===== src/rtl/if_id_fetch_stage.sv =====
// Instruction-fetch stage: owns the PC, addresses instruction memory and
// registers the fetched word, its PC, link address and immediate pre-decode.
module if_id_fetch_stage #(
  parameter logic [31:0] PC_RESET = 32'h0000_3000,
  parameter int unsigned IM_WORDS = 1024
) (
  input  logic        clk,
  input  logic        reset,
  input  logic        stall,
  input  logic        flush,
  input  logic        redirect,
  input  logic [31:0] redirect_pc,
  output logic [31:0] im_addr,
  input  logic [31:0] im_rdata,
  output logic [31:0] id_instr,
  output logic [31:0] id_pc,
  output logic [31:0] id_pc8,
  output logic [15:0] id_imm16,
  output logic        id_extop,
  output logic        id_valid,
  output logic        id_adel
);

  // Range limits held at 33 bits so a memory ending at 2^32 still compares correctly.
  localparam logic [32:0] PC_LO = {1'b0, PC_RESET};
  localparam logic [32:0] PC_HI = {1'b0, PC_RESET} + 33'(4 * IM_WORDS);

  logic [31:0] pc_reg, pc_next;
  logic [31:0] instr_reg, instr_next;
  logic [31:0] id_pc_reg, id_pc_next;
  logic [31:0] id_pc8_reg, id_pc8_next;
  logic [15:0] imm16_reg, imm16_next;
  logic        extop_reg, extop_next;
  logic        valid_reg, valid_next;
  logic        adel_reg, adel_next;

  logic        fetch_err;
  logic [31:0] fetch_word;
  logic        fetch_extop;

  assign fetch_err = (pc_reg[1:0] != 2'b00)
                   | ({1'b0, pc_reg} < PC_LO)
                   | ({1'b0, pc_reg} >= PC_HI);

  assign fetch_word = fetch_err ? 32'h0 : im_rdata;

  // Opcodes whose 16-bit immediate is signed: arithmetic/compare, branches, loads/stores.
  always_comb begin
    fetch_extop = 1'b0;
    case (fetch_word[31:26])
      6'b001000, 6'b001001, 6'b001010, 6'b001011,
      6'b000100, 6'b000101, 6'b000110, 6'b000111, 6'b000001,
      6'b100000, 6'b100001, 6'b100011, 6'b100100, 6'b100101,
      6'b101000, 6'b101001, 6'b101011: fetch_extop = 1'b1;
      default:                         fetch_extop = 1'b0;
    endcase
  end

  always_comb begin
    pc_next = pc_reg;
    if (!stall) begin
      pc_next = redirect ? redirect_pc : pc_reg + 32'd4;
    end
  end

  always_comb begin
    instr_next  = instr_reg;
    id_pc_next  = id_pc_reg;
    id_pc8_next = id_pc8_reg;
    imm16_next  = imm16_reg;
    extop_next  = extop_reg;
    valid_next  = valid_reg;
    adel_next   = adel_reg;
    if (flush) begin
      instr_next  = 32'h0;
      id_pc_next  = pc_reg;
      id_pc8_next = pc_reg + 32'd8;
      imm16_next  = 16'h0;
      extop_next  = 1'b0;
      valid_next  = 1'b0;
      adel_next   = 1'b0;
    end else if (!stall) begin
      instr_next  = fetch_word;
      id_pc_next  = pc_reg;
      id_pc8_next = pc_reg + 32'd8;
      imm16_next  = fetch_word[15:0];
      extop_next  = fetch_extop;
      valid_next  = 1'b1;
      adel_next   = fetch_err;
    end
  end

  always_ff @(posedge clk or posedge reset) begin
    if (reset) begin
      pc_reg     <= PC_RESET;
      instr_reg  <= 32'h0;
      id_pc_reg  <= 32'h0;
      id_pc8_reg <= 32'h0;
      imm16_reg  <= 16'h0;
      extop_reg  <= 1'b0;
      valid_reg  <= 1'b0;
      adel_reg   <= 1'b0;
    end else begin
      pc_reg     <= pc_next;
      instr_reg  <= instr_next;
      id_pc_reg  <= id_pc_next;
      id_pc8_reg <= id_pc8_next;
      imm16_reg  <= imm16_next;
      extop_reg  <= extop_next;
      valid_reg  <= valid_next;
      adel_reg   <= adel_next;
    end
  end

  assign im_addr  = pc_reg;
  assign id_instr = instr_reg;
  assign id_pc    = id_pc_reg;
  assign id_pc8   = id_pc8_reg;
  assign id_imm16 = imm16_reg;
  assign id_extop = extop_reg;
  assign id_valid = valid_reg;
  assign id_adel  = adel_reg;

endmodule


===== config.mk =====
export PLATFORM = asap7
export DESIGN_NAME = if_id_fetch_stage
export DESIGN_NICKNAME = d
export VERILOG_FILES = /design/src/rtl/if_id_fetch_stage.sv
export SDC_FILE = /design/constraint.sdc
export NUM_CORES = 1
export LEC_CHECK = 0
export ABC_AREA = 1
export BUFFER_PORTS_ARGS = -buffer_cell BUFx2_ASAP7_75t_R
export CORE_MARGIN = 0.75
export CORE_UTILIZATION = 37
export CORNER = TC
export DETAILED_ROUTE_END_ITERATION = 6
export PLACE_DENSITY = 0.66
export SLEW_MARGIN = 20
export SYNTH_ARGS = -nofsm -noshare
export SYNTH_HDL_FRONTEND = slang
export SYNTH_SLANG_ARGS = --single-unit

===== constraint.sdc =====
# times in ps, capacitances in fF
create_clock -name clk -period 780 [get_ports clk]
set_input_delay 195 -clock clk [delete_from_list [all_inputs] [get_ports clk]]
set_output_delay 195 -clock clk [all_outputs]
set_load 2 [all_outputs]

After elaboration in Yosys (flattened, before gate mapping)
Memory sizes are Yosys's and may differ from the RTL's.
Cells that the tools add are included.
Word-level totals
  register bits: 147
  ROM bits: 64
  output and inout port bits: 147
  word-level logic and storage cells: 33
  memories: 1
Memory list
  (name not given): depth 64, bits a word 1, read ports 1, clocked after memory_dff 0, wr ports 0, RTL line 50  | case (fetch_word[31:26])
Cells by class
  add/sub/neg operators: 2
  magnitude comparators: 2
  equal/unequal tests: 1
  multiplexer cells: 16
  bitwise logic cells: 2
  reductions and logical operators: 1
Operators by type and width (number)
  $mux W32: 8
  $add A32 B3 Y32 const B: 1
  $add A32 B4 Y32 const B: 1
  $ge A32 B15 Y1 const B: 1
  $lt A32 B14 Y1 const B: 1
  $mux W16: 2
  $mux W1: 6
  $ne A2 B1 Y1 const B: 1
  $or A1 B1 Y1: 2
  $reduce_bool A2 Y1: 1

Longest topological paths before layout
Gate-level depths: netlist of the first run.
An unclocked memory read counts as a cell.
  word-level depth: 7
  mapped depth: 10
  mapped depth without buffers: 10

Least setup slack after synthesis of the first run
No wires, ideal clock.
  path kind: input to register
  start point: in redirect
  end point: reg pc_reg[6], in the netlist im_addr[6]
  library setup time: 28.3 ps
  arrival time: 370.9 ps
  required time: 751.7 ps
  setup slack: 380.7 ps
  cell stages on the path: 7
  path buffers: 1
  path through: INVx1 > NOR2x1 > AO21x1 > INVx2 > BUFx3 > AOI21x1 > AOI22x1
Between the ends
  longest elaborated chain between the ends: 1
RTL lines
  start, declared: RTL line 11  | input logic redirect,
  $mux W32: RTL line 62  | pc_next = redirect ? redirect_pc : pc_reg + 32'd4;
  end signal, assigned: RTL line 104  | pc_reg <= pc_next;
  end, declared: RTL line 28  | logic [31:0] pc_reg, pc_next;
Every way passes these cells.
A chain may end at the register's enable or synchronous reset.

==> flow_metrics.tcl, run 1 <==
set metrics [dict create \
    status "completed" \
    synthTopCellsByArea "DFFASRHQNx1 (47%), NOR2x1 (6.4%), INVx1 (5.9%)" \
    synth_xor_area_frac 0.02047 \
    finalSetupTns_ps 0 \
    route.m4.wl_um 335 \
    fin_crit_sh 0.6260 \
    final_nets 1120 \
    drive_above_1_share 0.2876 \
    final_cell_mix "BUFx2 (216), INVx1 (138), DFFASRHQNx1 (128), TIEHIx1 (128), NOR2x1 (76)" \
    boundaryPins 216 \
    multi_input_area_um2 42.31 \
    cp.required_ps 839 \
    cts_sinks 128 \
    p_sw_w 0.0002092 \
    finalWorstSetupSlack_ps 291.8 \
    postCtsHoldBufs 0 \
    endpoint_kind "flop" \
    clockPowerShare 0.354 \
    relSlewSlack 0.2920 \
    area_growth_pct 23.96 \
    clock_latency_ps 84 \
    firstDrtPassIters 4 \
    powerDensity_mw_per_mm2 4504 \
    cts_made_buffers 17 \
    worstHoldPathCells 1 \
    yosys.area_share.simple 0.1893 \
    period_needed_ps 488.2 \
    viasPerCell 6.679 \
    crit_arrival_ps 548 \
    async_reset_ff_frac 1.000 \
    top_layer_used "M5" \
    regArea_um2 48.52 \
    vias 7921 \
    yosysWarningCount 1 \
    r2r_cells 6 \
    synth_top_area_frac 0.4698 \
    fillCellCount 1489 \
    hp-class "flop to flop" \
    grt_max_degree 121 \
    drc 0 \
    final_common_cell "BUFx2" \
    grt-ovfl-total 0 \
    clk_path_buf_depth 2 \
    ys_types 33 \
    wl_m2_um 982 \
    post-dp-hpwl_um 1898 \
    finalClockSkew_ps 6.013 \
    max_cap_viol_count 0 \
    p_int_w 0.0003674 \
    n_antenna_cell 0 \
    die-width_um 18.21 \
    htree_levels 4 \
    yosys.area.top_type "DFFASRHQNx1" \
    rsz0062_at_grt "no" \
    grt_pass1_wl_um 3812 \
    setup_violations 0 \
    routabilityCongestion 0.5628 \
    dieArea_um2 331.5 \
    wl_m3_um 1164 \
    cts_resized 0 \
    synth.avg_cell_area_um2 0.1361 \
    cts_setup_buffers 0 \
    fmaxAchievable_ghz 2.048 \
    ys_seq_area_frac 0.4698 \
    ys_seq_elements 128 \
    synth_comb_area_leader "compound AO/OA/AOI/OAI gates" \
    post-place-ws_ps 218.0 \
    power_frac_seq 0.359 \
    core_um2 274.8 \
    power_leakage_nw 84.25 \
    hold_ws_ps 59.01 \
    critical_path_class "input pin to flop" \
    synth_flop_cell "DFFASRHQNx1" \
    routedWlPerCell_um 2.153 \
    syn-cell-area_um2 103.3 \
    worst_pin_slew_ps 226.6 \
    finalHoldViolations 0 \
    placedCellCount 1154 \
    cts_root_buf "BUFx4" \
    initial_core_util 0.3758 \
    swShare 0.3627 \
    yosys.area_share.adder 0 \
    clk_pin_slew_ps 15 \
    critPathLaunchType "input pin" \
    synth-compound-area-share 0.1999 \
    die_h_um 18.21 \
    netlist_instances 759 \
    grt_pass1_vias 6982 \
    slew_viol_final 0 \
    port_buffers 215 \
    wirelength_um 2553 \
    power_frac_comb 0.287 \
    drt_iter0_drc 217 \
    grt.total_usage 0.09306 \
    worst-path-max-fanout 32 \
    max-vdd-ir-drop_uv 1474 \
    fin_total_pwr_w 0.0005767 \
    cts_tree "built" \
    rows 61 \
    instances_no_fill 1186 \
    final_antenna_net_count 0 \
]
[cell families (layout without fill, tap and decap cells)]
logic type / count (synthesis) / in the layout
other: 1 / 128
XOR/XNOR: 13 / 13
AND/OR/NAND/NOR: 206 / 206
buffers and inverters: 222 / 400
flip-flops: 128 / 128
AO/OA/AOI/OAI: 189 / 189
[worst paths after layout]
path	start	end	slack, ps
max	stall	im_addr[3]$_DFFE_PP0N_	292
min	id_pc8[8]$_DFFE_PP0P_	id_pc8[8]$_DFFE_PP0P_	59
max reg2reg	im_addr[2]$_DFFE_PP0N_	im_addr[3]$_DFFE_PP0N_	363
min reg2reg	id_pc8[8]$_DFFE_PP0P_	id_pc8[8]$_DFFE_PP0P_	59
max in group asynchronous	reset	id_instr[4]$_DFFE_PP0P_	480
min in group asynchronous	reset	id_instr[19]$_DFFE_PP0P_	127
[power by group through the flow]
stage / Clock (W) / Combinational [W] / Sequential (W)
floorplan: 0 / 0.000133 / 0.000197
global placement: 0 / 0.000165 / 0.000211
detailed placement: 0 / 0.000166 / 0.000211
CTS: 0.000206 / 0.000166 / 0.000207
global route: 0.000213 / 0.000175 / 0.000209
finish: 0.000204 / 0.000166 / 0.000207
[synth_stat cells, drive strengths merged (2+ instances only)]
cell	count
AND3	28
OA21	10
NOR3	3
AO32	34
AO221	5
NOR2	80
AND4	5
AOI21	24
NAND3	9
NAND2	61
AOI22	16
AO21	69
XOR2	13
AO22	6
DFFASRHQN	128
OAI22	2
OR3	7
INV	150
AND2	12
BUF	72
OAI21	22
[worst max-delay path, cell delays in order]
cell    delay, ps
BUFx2          68
INVx2          49
AO21x1         76
INVx2          74
AO21x1         36
AO21x1         18
OA21x2         22
[area by class of cell]
type,count,area share
clock buffers,22,0.03303
repair buffers,218,0.1254
flip-flops and latches,128,0.3790
inverters,150,0.05352
multi-input cells,408,0.3305
well taps,122,0.02779
clock inverters,10,0.007061
tie cells,128,0.04373
[through the flow]
stage / instance area (um2) / utilization
after detailed placement: 122.9 / 0.4472
final: 128.0 / 0.4659
after global placement: 122.9 / 0.4472
after floorplan: 108.8 / -
after CTS: 128.0 / 0.4659
after global routing: 128.0 / 0.4659
[per-layer routing]
metal	track usage	up-vias
M7	0	-
M6	0	0
M5	0.02188	0
M4	0.03455	100
M3	0.1773	578
M2	0.2252	4375
M1	-	2868
Power figures use the tool's default switching activity.
==> run 2: changes to the inputs <==
--- a/config.mk
+++ b/config.mk
@@ -5,13 +5,13 @@
 export SDC_FILE = /design/constraint.sdc
 export NUM_CORES = 1
 export LEC_CHECK = 0
-export ABC_AREA = 1
+export ABC_AREA = 0
 export BUFFER_PORTS_ARGS = -buffer_cell BUFx2_ASAP7_75t_R
 export CORE_MARGIN = 0.75
 export CORE_UTILIZATION = 37
 export CORNER = TC
 export DETAILED_ROUTE_END_ITERATION = 6
-export PLACE_DENSITY = 0.66
+export PLACE_DENSITY = 0.68
 export SLEW_MARGIN = 20
 export SYNTH_ARGS = -nofsm -noshare
 export SYNTH_HDL_FRONTEND = slang
==> constraint.sdc (replaced) <==
# times in ps, capacitances in fF
create_clock -name clk -period 430 [get_ports clk]
set_input_delay 107.5 -clock clk [delete_from_list [all_inputs] [get_ports clk]]
set_output_delay 107.5 -clock clk [all_outputs]
set_load 2 [all_outputs]
==> run 2 against run 1 <==
- flip-flop and latch count did not move
- hold slack got worse by 20 ps
- clock skew rose by 1.7 ps
- setup slack got worse by 240 ps
- final cell count fell by 2.5%
- design area fell by 1.2%
- first-iteration DRC count fell by 2.8%
- utilization rose by 1.3 points
- count of clock-buffer cells in the layout fell by 5
- critical path depth fell by 2
- largest cell class unchanged
==> flow_metrics.tcl, run 2 <==
set metrics [dict create \
    critPathLaunchType "flop" \
    wl_m2_um 972 \
    ys_top_cells_by_count "INVx1 (144), DFFASRHQNx1 (128), BUFx2 (74)" \
    boundaryPins 216 \
    relSlewSlack 0.3993 \
    cts_tree "built" \
    cp.required_ps 507 \
    postCtsHoldBufs 0 \
    synthTopCellsByArea "DFFASRHQNx1 (49%), INVx1 (6.4%), BUFx2 (5.5%)" \
    grt_pass1_wl_um 3994 \
    final_antenna_net_count 0 \
    post-dp-hpwl_um 1860 \
    core_um2 264.2 \
    clk_path_buf_depth 2 \
    yosysMostFrequentCell "INVx1" \
    grt.total_usage 0.09871 \
    p_int_w 0.0006250 \
    syn-cell-area_um2 98.90 \
    yosysWarningCount 1 \
    power_frac_comb 0.270 \
    fmaxAchievable_ghz 2.641 \
    route.m4.wl_um 306 \
    viasPerCell 7.151 \
    hold_start "im_rdata[13]" \
    htree_levels 4 \
    wirelength_um 2635 \
    setup_violations 0 \
    port_buffers 215 \
    vias 8267 \
    finalHoldViolations 0 \
    final_nets 1092 \
    clk_pin_slew_ps 17 \
    drt_iter0_drc 211 \
    area_growth_pct 27.95 \
    clock_latency_ps 87 \
    instances_no_fill 1156 \
    max_cap_viol_count 0 \
    die_h_um 17.85 \
    status "completed" \
    ys_seq_elements 128 \
    finalSetupTns_ps 0 \
    placedCellCount 1124 \
    die-width_um 17.85 \
    synth_flop_cell "DFFASRHQNx1" \
    n_antenna_cell 0 \
    synth_top_area_frac 0.4906 \
    cts_resized 0 \
    slew_viol_final 0 \
    cts_setup_buffers 0 \
    hp-class "input pin to flop" \
    cts_made_buffers 17 \
    netlist_instances 716 \
    initial_core_util 0.3743 \
    routedWlPerCell_um 2.279 \
    swShare 0.3638 \
    critPathLaunch "im_addr[6]$_DFFE_PP0N_" \
    worst_pin_slew_ps 192.2 \
    firstDrtPassIters 4 \
    async_reset_ff_frac 1.000 \
    grt_pass1_vias 7331 \
    crit_arrival_ps 456 \
    grt_max_degree 65 \
    finalClockSkew_ps 7.684 \
    max-vdd-ir-drop_uv 2491 \
    final_cell_mix "BUFx2 (215), INVx1 (141), DFFASRHQNx1 (128), TIEHIx1 (128), AO21x1 (57)" \
    routabilityCongestion 0.5458 \
    clockPowerShare 0.378 \
    grt-ovfl-total 0 \
    wl_m3_um 1255 \
    r2r-start "im_addr[6]$_DFFE_PP0N_" \
    ys_seq_area_frac 0.4906 \
    period_needed_ps 378.7 \
    worst-path-max-fanout 12 \
    power_leakage_nw 84.91 \
    p_sw_w 0.0003574 \
    final_common_cell "BUFx2" \
    dieArea_um2 318.6 \
    rows 60 \
    drc 0 \
    rsz0062_at_grt "no" \
    cts_sinks 128 \
    synth.avg_cell_area_um2 0.1381 \
    powerDensity_mw_per_mm2 7765 \
    critical_path_class "flop to flop" \
    cts_root_buf "BUFx4" \
    fin_crit_sh 0.8807 \
    ys_types 34 \
    endpoint_kind "flop" \
    yosys.area.top_type "DFFASRHQNx1" \
    drive_above_1_share 0.3523 \
    power_frac_seq 0.352 \
]
==> run 2: changes by cell type after synthesis, sizes merged, moves of 14 or more <==
cell	change
OR4	+24
OA21	+31
OR3	+35
NAND2	-51
AOI21	-20
AOI22	-14
NOR2	-73
==> run 2: cell type report <==
type / instances / area, um2
Clock buffer: 17 / 3.368
Clock inverter: 15 / 3.003
Fill cell: 1422 / 137.7
Inverter: 144 / 6.371
Multi-Input combinational cell: 366 / 38.20
Sequential cell: 128 / 48.52
Tap cell: 120 / 3.499
Tie cell: 128 / 5.599
Timing Repair Buffer: 238 / 17.98
==> run 2: kinds of logic (layout without fill, tap and decap cells) <==
family                    after synthesis  after routing  synth area share
DFF                                   128            128            0.4906
buffers and inverters                 221            414            0.1227
other                                   1            128         0.0004423
xor gates and xnor gates               13             13           0.02123
and+or+nand+nor                       159            159            0.1513
AOI/OAI and AO/OA                     194            194            0.2138
==> run 2: metrics by stage <==
step	total power [W]	utilization	setup slack, ps	hold WS, ps	instance area, um2
after floorplan	0.0005347	-	77.10	54.76	104.5
after global placement	0.0006154	0.4549	59.59	56.97	120.2
after detailed placement	0.0006167	0.4549	57.99	57.46	120.2
after CTS	0.0009872	0.4790	55.38	36.39	126.5
after global routing	0.001014	0.4790	39.01	33.48	126.5
final	0.0009826	0.4790	51.32	38.95	126.5
==> run 2: critical path, stage by stage (launching register included) <==
cell,delay [ps]
DFFASRHQNx1,75
OR5x1,69
OR4x1,80
OR4x1,63
OR4x1,41
OA211x2,38
==> run 2: routing by layer <==
metal / part of all wire / global-route usage
M7: 0 / 0
M2: 0.37 / 0.2363
M3: 0.48 / 0.1918
M5: 0.038 / 0.02897
M4: 0.12 / 0.02955
M6: 0 / 0
==> run 2: path summary, 6_finish.rpt <==
| check | end | slack [ps] | depth (start not counted) |
|---|---|---|---|
| worst max-delay path | id_pc8[29]$_DFFE_PP0P_ | 51 | 5 |
| worst min-delay path | id_instr[13]$_DFFE_PP0P_ | 39 | 2 |
| worst max register to register | id_pc8[29]$_DFFE_PP0P_ | 51 | 5 |
| worst min register to register | id_pc[3]$_DFFE_PP0P_ | 58 | 1 |
| max in group asynchronous | id_instr[25]$_DFFE_PP0P_ | 252 | 3 |
| min in group asynchronous | id_pc[10]$_DFFE_PP0P_ | 50 | 2 |
==> run 2: power by group through the flow <==
stage          logic, W  clock network (W)  registers (W)
2_1_floorplan  0.000191                  0       0.000344
3_3_place_gp   0.000264                  0       0.000351
3_5_place_dp   0.000265                  0       0.000351
4_1_cts        0.000266           0.000375       0.000346
5_1_grt        0.000279           0.000387       0.000348
6_report       0.000265           0.000372       0.000346
